[config.mk]
export PLATFORM = ihp-sg13g2
export DESIGN_NAME = jstk_poll_ctrl
export DESIGN_NICKNAME = d
export VERILOG_FILES = /design/src/rtl/jstk_pkg.sv /design/src/rtl/sync_2ff.sv /design/src/rtl/jstk_poll_ctrl.sv
export SDC_FILE = /design/constraint.sdc
export NUM_CORES = 1
export LEC_CHECK = 0
export ABC_AREA = 1
export BUFFER_PORTS_ARGS = -buffer_cell sg13g2_buf_2
export CAP_MARGIN = 15
export CORE_MARGIN = 22
export CORE_UTILIZATION = 44
export DETAILED_ROUTE_END_ITERATION = 12
export PLACE_DENSITY = 0.78
export SLEW_MARGIN = 5
export SYNTH_ARGS = -nofsm -noshare
export SYNTH_HDL_FRONTEND = slang
export SYNTH_SLANG_ARGS = --single-unit
[constraint.sdc]
create_clock -name clk -period 1.3 [get_ports clk]
set_clock_uncertainty 0.05 [all_clocks]
set_input_delay 0.325 -clock clk [delete_from_list [all_inputs] [get_ports clk]]
set_output_delay 0.325 -clock clk [all_outputs]
set_load 0.01 [all_outputs]
[src/rtl/jstk_pkg.sv]
// Shared types and constants for the PMOD JSTK poll controller.
package jstk_pkg;

    typedef enum logic [2:0] {
        StIdle,
        StTrig,
        StXfer,
        StDecode,
        StGap
    } state_e;

    localparam logic [7:0] JSTK_CMD_LED = 8'h80;

    // Bit offsets of the reply fields inside the 40-bit inbound word
    localparam int unsigned X_LO = 32;
    localparam int unsigned X_HI = 24;
    localparam int unsigned Y_LO = 16;
    localparam int unsigned Y_HI = 8;
    localparam int unsigned BTN  = 0;

    localparam int unsigned CNT_W = 16;

endpackage

[src/rtl/sync_2ff.sv]
// Two-flop synchronizer; resets to 1 so an active-low strobe idles deasserted.
module sync_2ff (
    input  logic clk,
    input  logic reset_n,
    input  logic d_i,
    output logic q_o
);

    logic meta_q;
    logic sync_q;

    always_ff @(posedge clk or negedge reset_n) begin
        if (!reset_n) begin
            meta_q <= 1'b1;
            sync_q <= 1'b1;
        end else begin
            meta_q <= d_i;
            sync_q <= meta_q;
        end
    end

    assign q_o = sync_q;

endmodule

[src/rtl/jstk_poll_ctrl.sv]
// Periodic poll sequencer for the PMOD JSTK: triggers the SPI master, tracks the
// transfer through cs, and decodes the 5-byte reply into position and buttons.
import jstk_pkg::*;

module jstk_poll_ctrl #(
    parameter int unsigned POLL_GAP     = 20000,
    parameter int unsigned TRIG_TIMEOUT = 1024,
    parameter int unsigned XFER_TIMEOUT = 32768
) (
    input  logic        clk,
    input  logic        reset_n,
    input  logic        enable,
    input  logic [1:0]  leds,
    output logic        spi_trigger,
    output logic [39:0] spi_out_bytes,
    input  logic [39:0] spi_in_bytes,
    input  logic        spi_cs,
    output logic [9:0]  x_pos,
    output logic [9:0]  y_pos,
    output logic [2:0]  btn,
    output logic        sample_valid,
    output logic        busy,
    output logic        trig_err,
    output logic        xfer_err
);

    localparam logic [CNT_W-1:0] GapLast  = CNT_W'(POLL_GAP - 1);
    localparam logic [CNT_W-1:0] TrigLast = CNT_W'(TRIG_TIMEOUT - 1);
    localparam logic [CNT_W-1:0] XferLast = CNT_W'(XFER_TIMEOUT - 1);

    state_e             state_q, state_d;
    logic [CNT_W-1:0]   cnt_q, cnt_d, cnt_inc;
    logic [7:0]         cmd_q, cmd_d;
    logic [9:0]         x_q, x_d, y_q, y_d;
    logic [2:0]         btn_q, btn_d;
    logic               trig_err_q, trig_err_d;
    logic               xfer_err_q, xfer_err_d;
    logic               cs_prev_q, cs_prev_d;
    logic               armed_q, armed_d;
    logic               cs_s;
    logic [9:0]         x_dec, y_dec;
    logic [2:0]         btn_dec;
    logic               unused_in;

    sync_2ff u_cs_sync (
        .clk     (clk),
        .reset_n (reset_n),
        .d_i     (spi_cs),
        .q_o     (cs_s)
    );

    assign x_dec     = {spi_in_bytes[X_HI +: 2], spi_in_bytes[X_LO +: 8]};
    assign y_dec     = {spi_in_bytes[Y_HI +: 2], spi_in_bytes[Y_LO +: 8]};
    assign btn_dec   = spi_in_bytes[BTN +: 3];
    assign unused_in = ^{spi_in_bytes[31:26], spi_in_bytes[15:10], spi_in_bytes[7:3]};

    assign cnt_inc = (cnt_q == '1) ? cnt_q : cnt_q + 1'b1;

    always_comb begin
        state_d    = state_q;
        cnt_d      = cnt_inc;
        cmd_d      = cmd_q;
        x_d        = x_q;
        y_d        = y_q;
        btn_d      = btn_q;
        trig_err_d = trig_err_q;
        xfer_err_d = xfer_err_q;
        cs_prev_d  = cs_s;
        armed_d    = armed_q;

        unique case (state_q)
            StIdle: begin
                cnt_d = '0;
                if (enable) state_d = StTrig;
            end
            StTrig: begin
                // cs must be seen idle once the synchronizer has flushed, so a
                // transfer still running across a reset is not mistaken for ours.
                if (cs_s && cnt_q != '0) armed_d = 1'b1;
                if (armed_q && !cs_s) begin
                    state_d = StXfer;
                    cnt_d   = '0;
                end else if (cnt_q == TrigLast) begin
                    state_d    = StGap;
                    cnt_d      = '0;
                    trig_err_d = 1'b1;
                end
            end
            StXfer: begin
                if (cs_s && !cs_prev_q) begin
                    state_d = StDecode;
                    cnt_d   = '0;
                end else if (cnt_q == XferLast) begin
                    state_d    = StGap;
                    cnt_d      = '0;
                    xfer_err_d = 1'b1;
                end
            end
            StDecode: begin
                x_d     = x_dec;
                y_d     = y_dec;
                btn_d   = btn_dec;
                state_d = StGap;
                cnt_d   = '0;
            end
            StGap: begin
                if (cnt_q == GapLast) begin
                    state_d = enable ? StTrig : StIdle;
                    cnt_d   = '0;
                end
            end
            default: state_d = StIdle;
        endcase

        // Command and arming are refreshed on every entry into TRIG
        if (state_d == StTrig && state_q != StTrig) begin
            cmd_d   = JSTK_CMD_LED | {6'b0, leds};
            armed_d = 1'b0;
            cnt_d   = '0;
        end
    end

    always_ff @(posedge clk or negedge reset_n) begin
        if (!reset_n) begin
            state_q    <= StIdle;
            cnt_q      <= '0;
            cmd_q      <= 8'h00;
            x_q        <= '0;
            y_q        <= '0;
            btn_q      <= '0;
            trig_err_q <= 1'b0;
            xfer_err_q <= 1'b0;
            cs_prev_q  <= 1'b1;
            armed_q    <= 1'b0;
        end else begin
            state_q    <= state_d;
            cnt_q      <= cnt_d;
            cmd_q      <= cmd_d;
            x_q        <= x_d;
            y_q        <= y_d;
            btn_q      <= btn_d;
            trig_err_q <= trig_err_d;
            xfer_err_q <= xfer_err_d;
            cs_prev_q  <= cs_prev_d;
            armed_q    <= armed_d;
        end
    end

    assign spi_trigger   = (state_q == StTrig);
    assign spi_out_bytes = {cmd_q, 32'h0};
    assign sample_valid  = (state_q == StDecode);
    assign busy          = (state_q != StIdle);
    // Fresh decode is visible in the same cycle as the sample_valid pulse
    assign x_pos         = sample_valid ? x_dec : x_q;
    assign y_pos         = sample_valid ? y_dec : y_q;
    assign btn           = sample_valid ? btn_dec : btn_q;
    assign trig_err      = trig_err_q;
    assign xfer_err      = xfer_err_q;

endmodule

### Word-level counts from Yosys, hierarchy flattened

Cells that the tools add are included.

| operators by class | value |
|---|---|
| mux-type cells | 22 |
| $add $sub $neg | 1 |
| bitwise operators | 2 |
| reductions and logical operators | 15 |
| equality and inequality tests | 10 |

Operators with widths:

| kind | count |
|---|---|
| 2-to-1 mux 16 bit | 7 |
| case mux 16 bit (4 select lines) | 1 |
| == test 16 x 15 -> 1 bit (second input constant) | 2 |
| 2-to-1 mux 3 bit | 7 |
| 2-to-1 mux 10 bit | 2 |
| adder 16 x 1 -> 16 bit (second input constant) | 1 |
| == test 16 x 10 -> 1 bit (second input constant) | 1 |
| == test 16 bit (second input constant) | 1 |
| nonzero test 16 bit | 1 |
| case mux 3 bit (5 select lines) | 1 |
| == test 3 x 1 -> 1 bit (second input constant) | 2 |
| == test 3 x 2 -> 1 bit (second input constant) | 2 |
| AND reduction 3 bit | 2 |
| logical AND 1 bit | 4 |
| 2-to-1 mux 1 bit | 4 |
| nonzero test 2 bit | 2 |
| == test 3 bit (second input constant) | 1 |
| logical NOT 3 bit | 1 |
| != test 3 x 1 -> 1 bit (second input constant) | 1 |
| nonzero test 3 bit | 1 |
| logical NOT 1 bit | 2 |
| NOT 1 bit | 2 |
| AND reduction 2 bit | 1 |
| OR reduction 2 bit | 1 |

| storage, ports and cells | value |
|---|---|
| bits of input ports | 46 |
| flip-flop bits (word level) | 51 |

### Longest topological paths before layout

Gate-level depths: netlist (run 1).

| logic depth | value |
|---|---|
| depth after elaboration | 8 |
| mapped depth | 9 |
| gate-level depth less buffers | 9 |

### Hierarchy

Synthesis (run 1) repeated with hierarchy kept, for this count alone.

| second synthesis, totals | value |
|---|---|
| cells, all modules | 234 |
| area total of the unflattened synthesis | 4,287.4 sq um |

Modules (own cells, without submodules):

| module | times used | seq. area each (sq um) | cells each | area an instance (sq um) |
|---|---|---|---|---|
| jstk_poll_ctrl | 1 | 2,400.5 | 230 | 4,174.9 |
| sync_2ff | 1 | 98.0 | 4 | 112.5 |

### Least setup slack after synthesis (run 1)

No wires, ideal clock.

| timing | value |
|---|---|
| path kind | reg-to-reg |
| start | reg cnt_q[0] |
| end | reg cnt_q[12] |
| arrival | 1.260 ns |
| data required time | 1.124 ns |
| path slack | -0.137 ns |
| cell stages (with the launch flop) | 10 |
| path buffers | 1 |
| library setup time | 0.126 ns |
| path through | dfrbpq_1 -> nand2_2 -> nor3_2 -> nand3_1 -> nor3_2 -> nand3_1 -> nor3_2 -> nand3_1 -> buf_4 -> a21oi_1 |

| on the way | value |
|---|---|
| word-level cells in the longest chain between the ends | 7 |

RTL lines:

| what | RTL line | source |
|---|---|---|
| from (decl) | jstk_poll_ctrl.sv:32 | `logic [CNT_W-1:0] cnt_q, cnt_d, cnt_inc;` |
| from (signal assigned) | jstk_poll_ctrl.sv:137 | `cnt_q <= cnt_d;` |
| parallel branches: the longest is 6 deep, another holds adder 16 x 1 -> 16 bit | - |  |
| 2-to-1 mux 16 bit * | jstk_poll_ctrl.sv:116 | `if (state_d == StTrig && state_q != StTrig) begin` |
| net cnt_d[12] | jstk_poll_ctrl.sv:32 |  |

Mark *: on every way through the listed nets, which the timed path passes.
A chain may end at the register's enable or synchronous reset.

### Worst setup path after layout (run 1)

| timing | value |
|---|---|
| start | reg cnt_q[2] |
| end | reg cnt_q[5] |

The elaborated chain is that of the path after synthesis.

==> run summary, run 1 <==
Sequential element share of the synthesized area: 58.4%
Post-synthesis compound-gate area fraction: 5.09%
PD cells: 891 nW/um2
Register share of total power: 53.8%
Final Hold Vio Count: 0
TritonRoute pass-1 iters: 4
Synth cell count leaders: dfrbpq_1 (51), buf_1 (40), mux2_1 (25), inv_1 (22), a21oi_1 (19)
FF-to-FF End: cnt_q[5]
GP Congestion: 0.596
Routed wire length: 9790 um
Syn Area/Cell: 18.4 um2
# fillers: 447
Count leader, synth: dfrbpq_1
Initial antenna violation count: 0
Vias in the first global route: 2106
Vias per cell: 5.20
Total gr overflow: 0
Post-route ant nets: 0
Largest net degree at the start of global routing: 9
Worst min-delay path startpoint: u_cs_sync.meta_q
Tot GR Track Use: 6.34%
CP required: 1360 ps
RSZ-0062 raised after global routing: true
I/O Pins: 114
Hold slack: 143 ps
DRC viols: 0
Reg2Reg Depth: 9
Psw: 1.31 mW
Post-synthesis cell count: 233
Setup violations, final: 47
Critical path peak fanout: 7
Clock network latency to the later pin of the worst-skew pair: 230 ps
Synthesis Warnings: 1
Total die area: 20300 um2
Crit path DAT: 1570 ps
Final-stage net count: 428
CTS Buf Count: 9
CP cell instances: inv_2, nor3_2, nand3_1, nor3_2, nand3_1, nor3_2, nand3_1, buf_4, a21oi_2
Rows: 25
Kind of critical path: flip-flop to flip-flop
Distinct cells, synth: 22
Share of cells above drive strength 1: 32.6%
Post-synth top area share: 58.4%
Peak VDD IR: 5.89 mV
Starting Density: 46.0%
Min-Delay Path Class: flip-flop to flip-flop
Status: finished with violations
Ys flop type: dfrbpq_1
CTS tree: built
Slew HR: 85.7%
XOR/XNOR Fraction of Synth Area: 2.71%
Max incr delay on CP: 220 ps
Maxcap violations: 0
Reg-to-Reg Start: cnt_q[2]
Clock sink count: 51
Switch share: 24.6%
Hold Buf Count CTS: 0
PnR worst setup slack: -211 ps
Ant. Diodes: 0
CP Launch Type: flip-flop
Slew @ Worst Pin: 359 ps
Min cycle time layout: 1510 ps
CP endpoint kind: flip-flop
# Taps: 0
First-pass GRT wire length: 13800 um
Netlist Area Pre-Place: 4280 um2
Core area: 9300 um2
DP Cell Count: 330
Clock slew at reported path FFs: 50 ps
Clock buffer depth: 2
Non-filler cells in the finished layout: 387
Synth area leaders: dfrbpq_1 (58%), mux2_1 (11%), buf_1 (6.8%)
Via Count: 2011
Post-synthesis simple-gate area fraction: 13.1%
Yosys top cell by area: dfrbpq_1
Final std cell area, no fill: 5970 um2
Layout area overhead: 39.5%
Clock Power Share: 11.9%
Sink of the worst hold path: u_cs_sync.q_o
Seq cells post-synth: 51
Failing checks: setup timing
DIE WIDTH: 143 um
Largest family of logic cells by synthesized area: simple AND/OR/NAND/NOR gates
Final Cycle Share: 116%
Reg2Reg Setup Slack: -210 ps
Worst Hold Path Cells: 0
Root buf cell: buf_4
Dpl ws: -76.7 ps
Pins Over Slew Limit: 0
DR WL/cell: 25.3 um
Die Ht: 143 um
Max Clock Freq: 662 MHz
Max-fanout violation count: 0
Iter 0 DRT Violations: 160
Gate power share: 34.4%
Post-synthesis mux area share: 10.6%
Dpl hpwl: 7110 um
# H-tree levels: 3
Crit-path slowest cell: dfrbpq_1
P_int: 4.01 mW
Pleak: 253 nW
IO Port Bufs: 59
Post-DP Area: 5130 um2
## logic make-up after synthesis
kind of cell	Yosys count
compound gates	24
xor+xnor	8
buf+inv	63
flops	51
mux	25
other cells	1
simple gates	61
## worst max-delay path: cells and delay by family, from the launching register on
kind	cells	cell delay, ps
and+or+nand+nor	6	840
DFF	1	220
buffers and inverters	2	200
AOI/OAI and AO/OA	1	70
## power by group through the flow
stage,Clock (mW),Combinational [mW],Sequential [mW]
final,0.631,1.83,2.86
after global routing,0.699,1.97,2.89
after CTS,0.648,1.60,2.86
after detailed placement,0,1.44,2.88
after global placement,0,1.39,2.88
after floorplan,0,0.767,2.87
## worst max path at each step
stage | from | endpoint | slack [ps] | cells past startpoint
floorplan | cnt_q[1] | cnt_q[12] | -130 | 9
global placement | cnt_q[3] | cnt_q[3] | -40 | 9
detailed placement | cnt_q[3] | cnt_q[10] | -80 | 9
CTS | state_q[0] | x_pos[7] | -110 | 6
global route | cnt_q[2] | cnt_q[5] | -310 | 9
finish | cnt_q[2] | cnt_q[5] | -210 | 9
## stage by stage
step           power (mW)  util, %  TNS [ps]
3_3_place_gp         4.28     55.2      -361
5_1_grt              5.56     64.2    -10110
6_report             5.32     64.2     -6620
4_1_cts              5.11     60.6     -3350
2_1_floorplan        3.63        -     -1540
3_5_place_dp         4.32     55.2     -1040
## registers in the layout, summed over array words and instances (netlist names)
register,cells
armed_q,1
btn_q,3
cmd_q,3
cnt_q,16
cs_prev_q,1
state_q,3
trig_err,1
u_cs_sync.meta_q,1
u_cs_sync.q_o,1
x_q,10
xfer_err,1
y_q,10
## layout by cell type, fill, tap and decap left out, drive strengths merged
cell,Yosys,final
nand2,16,16
mux2,25,25
nand3,10,10
buf,41,154
and2,1,1
nand2b,7,7
xnor2,7,7
or2,1,1
inv,22,27
nor4,3,3
nor2b,6,6
a21oi,19,19
nor2,4,4
dfrbpq,51,51
o21ai,5,5
xor2,1,1
tielo,1,37
nand4,3,3
nor3,10,10
## layout make-up
| type | count | area, um2 | share of cell area (%) |
|---|---|---|---|
| clock inverters | 5 | 27.2 | 0.456 |
| flip-flops and latches | 51 | 2500 | 41.9 |
| clock buffers | 11 | 145 | 2.43 |
| inverters | 22 | 142 | 2.37 |
| tie cells | 37 | 269 | 4.50 |
| repair buffers | 143 | 1390 | 23.3 |
| multi-input cells | 118 | 1490 | 25.0 |
## layer usage
layer	routed length [um]	vias up	part of all wire, %	GRT usage (%)
Metal3	4280	36	44	10.5
Metal2	5320	929	54	15.5
Metal4	182	0	1.9	0.0470
Metal1	-	1046	-	-
Metal5	0	-	0	0
## timing repair
action | 4_1_cts | 5_1_grt
gates resized for setup | 31 | 26
setup buffers | 22 | 21
endpoints found under the setup margin | 43 | 50
pin swaps | 8 | 7
(Power assumes the default switching activity.)
==> inputs of run 2 (changes only) <==
--- a/config.mk
+++ b/config.mk
@@ -9,9 +9,9 @@
 export BUFFER_PORTS_ARGS = -buffer_cell sg13g2_buf_2
 export CAP_MARGIN = 15
 export CORE_MARGIN = 22
-export CORE_UTILIZATION = 44
+export CORE_UTILIZATION = 40
 export DETAILED_ROUTE_END_ITERATION = 12
-export PLACE_DENSITY = 0.78
+export PLACE_DENSITY = 0.72
 export SLEW_MARGIN = 5
 export SYNTH_ARGS = -nofsm -noshare
 export SYNTH_HDL_FRONTEND = slang
==> run 2 against run 1 <==
Effect of this change: the run still ends with setup timing unresolved; maximum frequency grew 4.7%; combinational power shrank 4%; hold slack lost 3.4 ps; register-to-register slack gained 70 ps; setup slack gained 67 ps; first-iteration DRC count shrank 46%; sequential cell count is the same; power shrank 1.6%; global-route usage shrank 0.75 points; utilization shrank 9.1 points; sequential power is essentially flat; critical path type unchanged; critical endpoint is now cnt_q[3]; largest power group unchanged; highest routed layer unchanged.
==> run summary, run 2 (synthesis gave the netlist of run 1 again) <==
Status: finished with violations
Failing checks: setup timing
PD cells: 902 nW/um2
# Taps: 0
First-pass GRT wire length: 13200 um
Tot Pwr: 5.23 mW
Dpl ws: -64.5 ps
DIE WIDTH: 147 um
IO Port Bufs: 59
Min cycle time layout: 1440 ps
Largest net degree at the start of global routing: 9
Crit path DAT: 1500 ps
Critical path peak fanout: 6
Vias per cell: 5.05
Dpl hpwl: 6870 um
Clock buffer depth: 2
Commonest non-fill, non-tap cell in the layout: buf_2
Final Cycle Share: 111%
Final std cell area, no fill: 5800 um2
Total gr overflow: 0
DP Cell Count: 327
Slew HR: 89.3%
CP Launch Type: flip-flop
Clock sink count: 51
Pins Over Slew Limit: 0
Pleak: 328 nW
Maxcap violations: 0
Kind of critical path: flip-flop to flip-flop
PnR worst setup slack: -144 ps
Total die area: 21700 um2
Die Ht: 147 um
Final-stage net count: 415
DR WL/cell: 24.4 um
Iter 0 DRT Violations: 87
Metal2 Routed Length: 4830 um
Ant. Diodes: 0
Root buf cell: buf_4
Slew @ Worst Pin: 269 ps
Initial antenna violation count: 0
Via Count: 1877
Max-fanout violation count: 0
RSZ-0062 raised after global routing: true
Hold slack: 140 ps
Routed wire length: 9080 um
Clock slew at reported path FFs: 50 ps
Final core occ: 55.1%
Largest register FFs: 16
Most frequent cells in the layout: buf_2 (65), buf_1 (55), dfrbpq_1 (48)
Non-filler cells in the finished layout: 372
Post-DP Area: 5120 um2
Rows: 27
CTS Buf Count: 9
DRC viols: 0
CP required: 1360 ps
CP endpoint kind: flip-flop
Vias in the first global route: 2070
Peak VDD IR: 8.26 mV
Clock network latency to the later pin of the worst-skew pair: 230 ps
Setup violations, final: 47
# H-tree levels: 3
Share of cells above drive strength 1: 30.4%
Max Clock Freq: 693 MHz
CTS tree: built
Metal4 Wirelength: 131 um
Tot GR Track Use: 5.60%
Core area: 10500 um2
I/O Pins: 114
Final setup TNS: -4870 ps
Largest regs: cnt_q (16), x_q (10), y_q (10)
TritonRoute pass-1 iters: 4
Min-Delay Path Class: input port to flip-flop
GP Congestion: 0.562
Starting Density: 40.6%
Post-route ant nets: 0
Top reg by flops: cnt_q
Layout area overhead: 35.6%
DR WL Metal3: 4120 um
Final Hold Vio Count: 0
run 2: cell types whose count changed in the layout (fill, tap and decap cells not counted), moves of 2 or more:
cell | previous run | this run
nand2_1 | 8 | 10
nor3_2 | 6 | 4
a21oi_2 | 15 | 7
a21oi_1 | 4 | 12
nor3_1 | 4 | 6
nand2_2 | 8 | 6
buf_1 | 67 | 55
buf_2 | 68 | 65
run 2: cell type report:
class / instances / area [um2]
Clock inverter: 5 / 27.2
Fill cell: 596 / 4730
Tie cell: 37 / 269
Sequential cell: 51 / 2500
Clock buffer: 9 / 131
Timing Repair Buffer: 130 / 1300
Multi-Input combinational cell: 118 / 1430
Inverter: 22 / 138
run 2: path summary, 6_finish.rpt:
| path | from | to | slack (ps) | depth (start not counted) |
|---|---|---|---|---|
| min | spi_cs | u_cs_sync.meta_q | 140 | 2 |
| max in group asynchronous | reset_n | y_q[9] | 540 | 3 |
| min in group asynchronous | reset_n | cnt_q[2] | 270 | 1 |
| max reg2reg | cnt_q[1] | cnt_q[3] | -140 | 9 |
| min reg2reg | u_cs_sync.meta_q | u_cs_sync.q_o | 160 | 0 |
| max | cnt_q[1] | cnt_q[3] | -140 | 9 |
run 2: layer usage:
metal	track usage, %	vias up	share of wire (%)
Metal1	-	1012	-
Metal2	13.6	837	53
Metal3	9.32	28	45
Metal4	0	0	1.4
Metal5	0	-	0
run 2: repair_timing:
item	CTS	global route
resized for setup	13	29
hold buffers	0	0
pin swaps	1	9
setup buffers	19	17
cloned	0	0
endpoints found under the setup margin	46	50
run 2: power breakdown:
| group | switching [mW] | internal (mW) |
|---|---|---|
| logic | 0.801 | 0.962 |
| registers | 0.107 | 2.76 |
| clock network | 0.336 | 0.267 |
run 2: critical path, stage by stage, from the launching register on:
cell,delay [ps]
dfrbpq_2,200
nand2_2,60
nor3_2,150
nand3_1,170
nor3_2,120
nand3_1,140
nor3_2,90
nand3_1,120
buf_2,140
a21oi_2,90
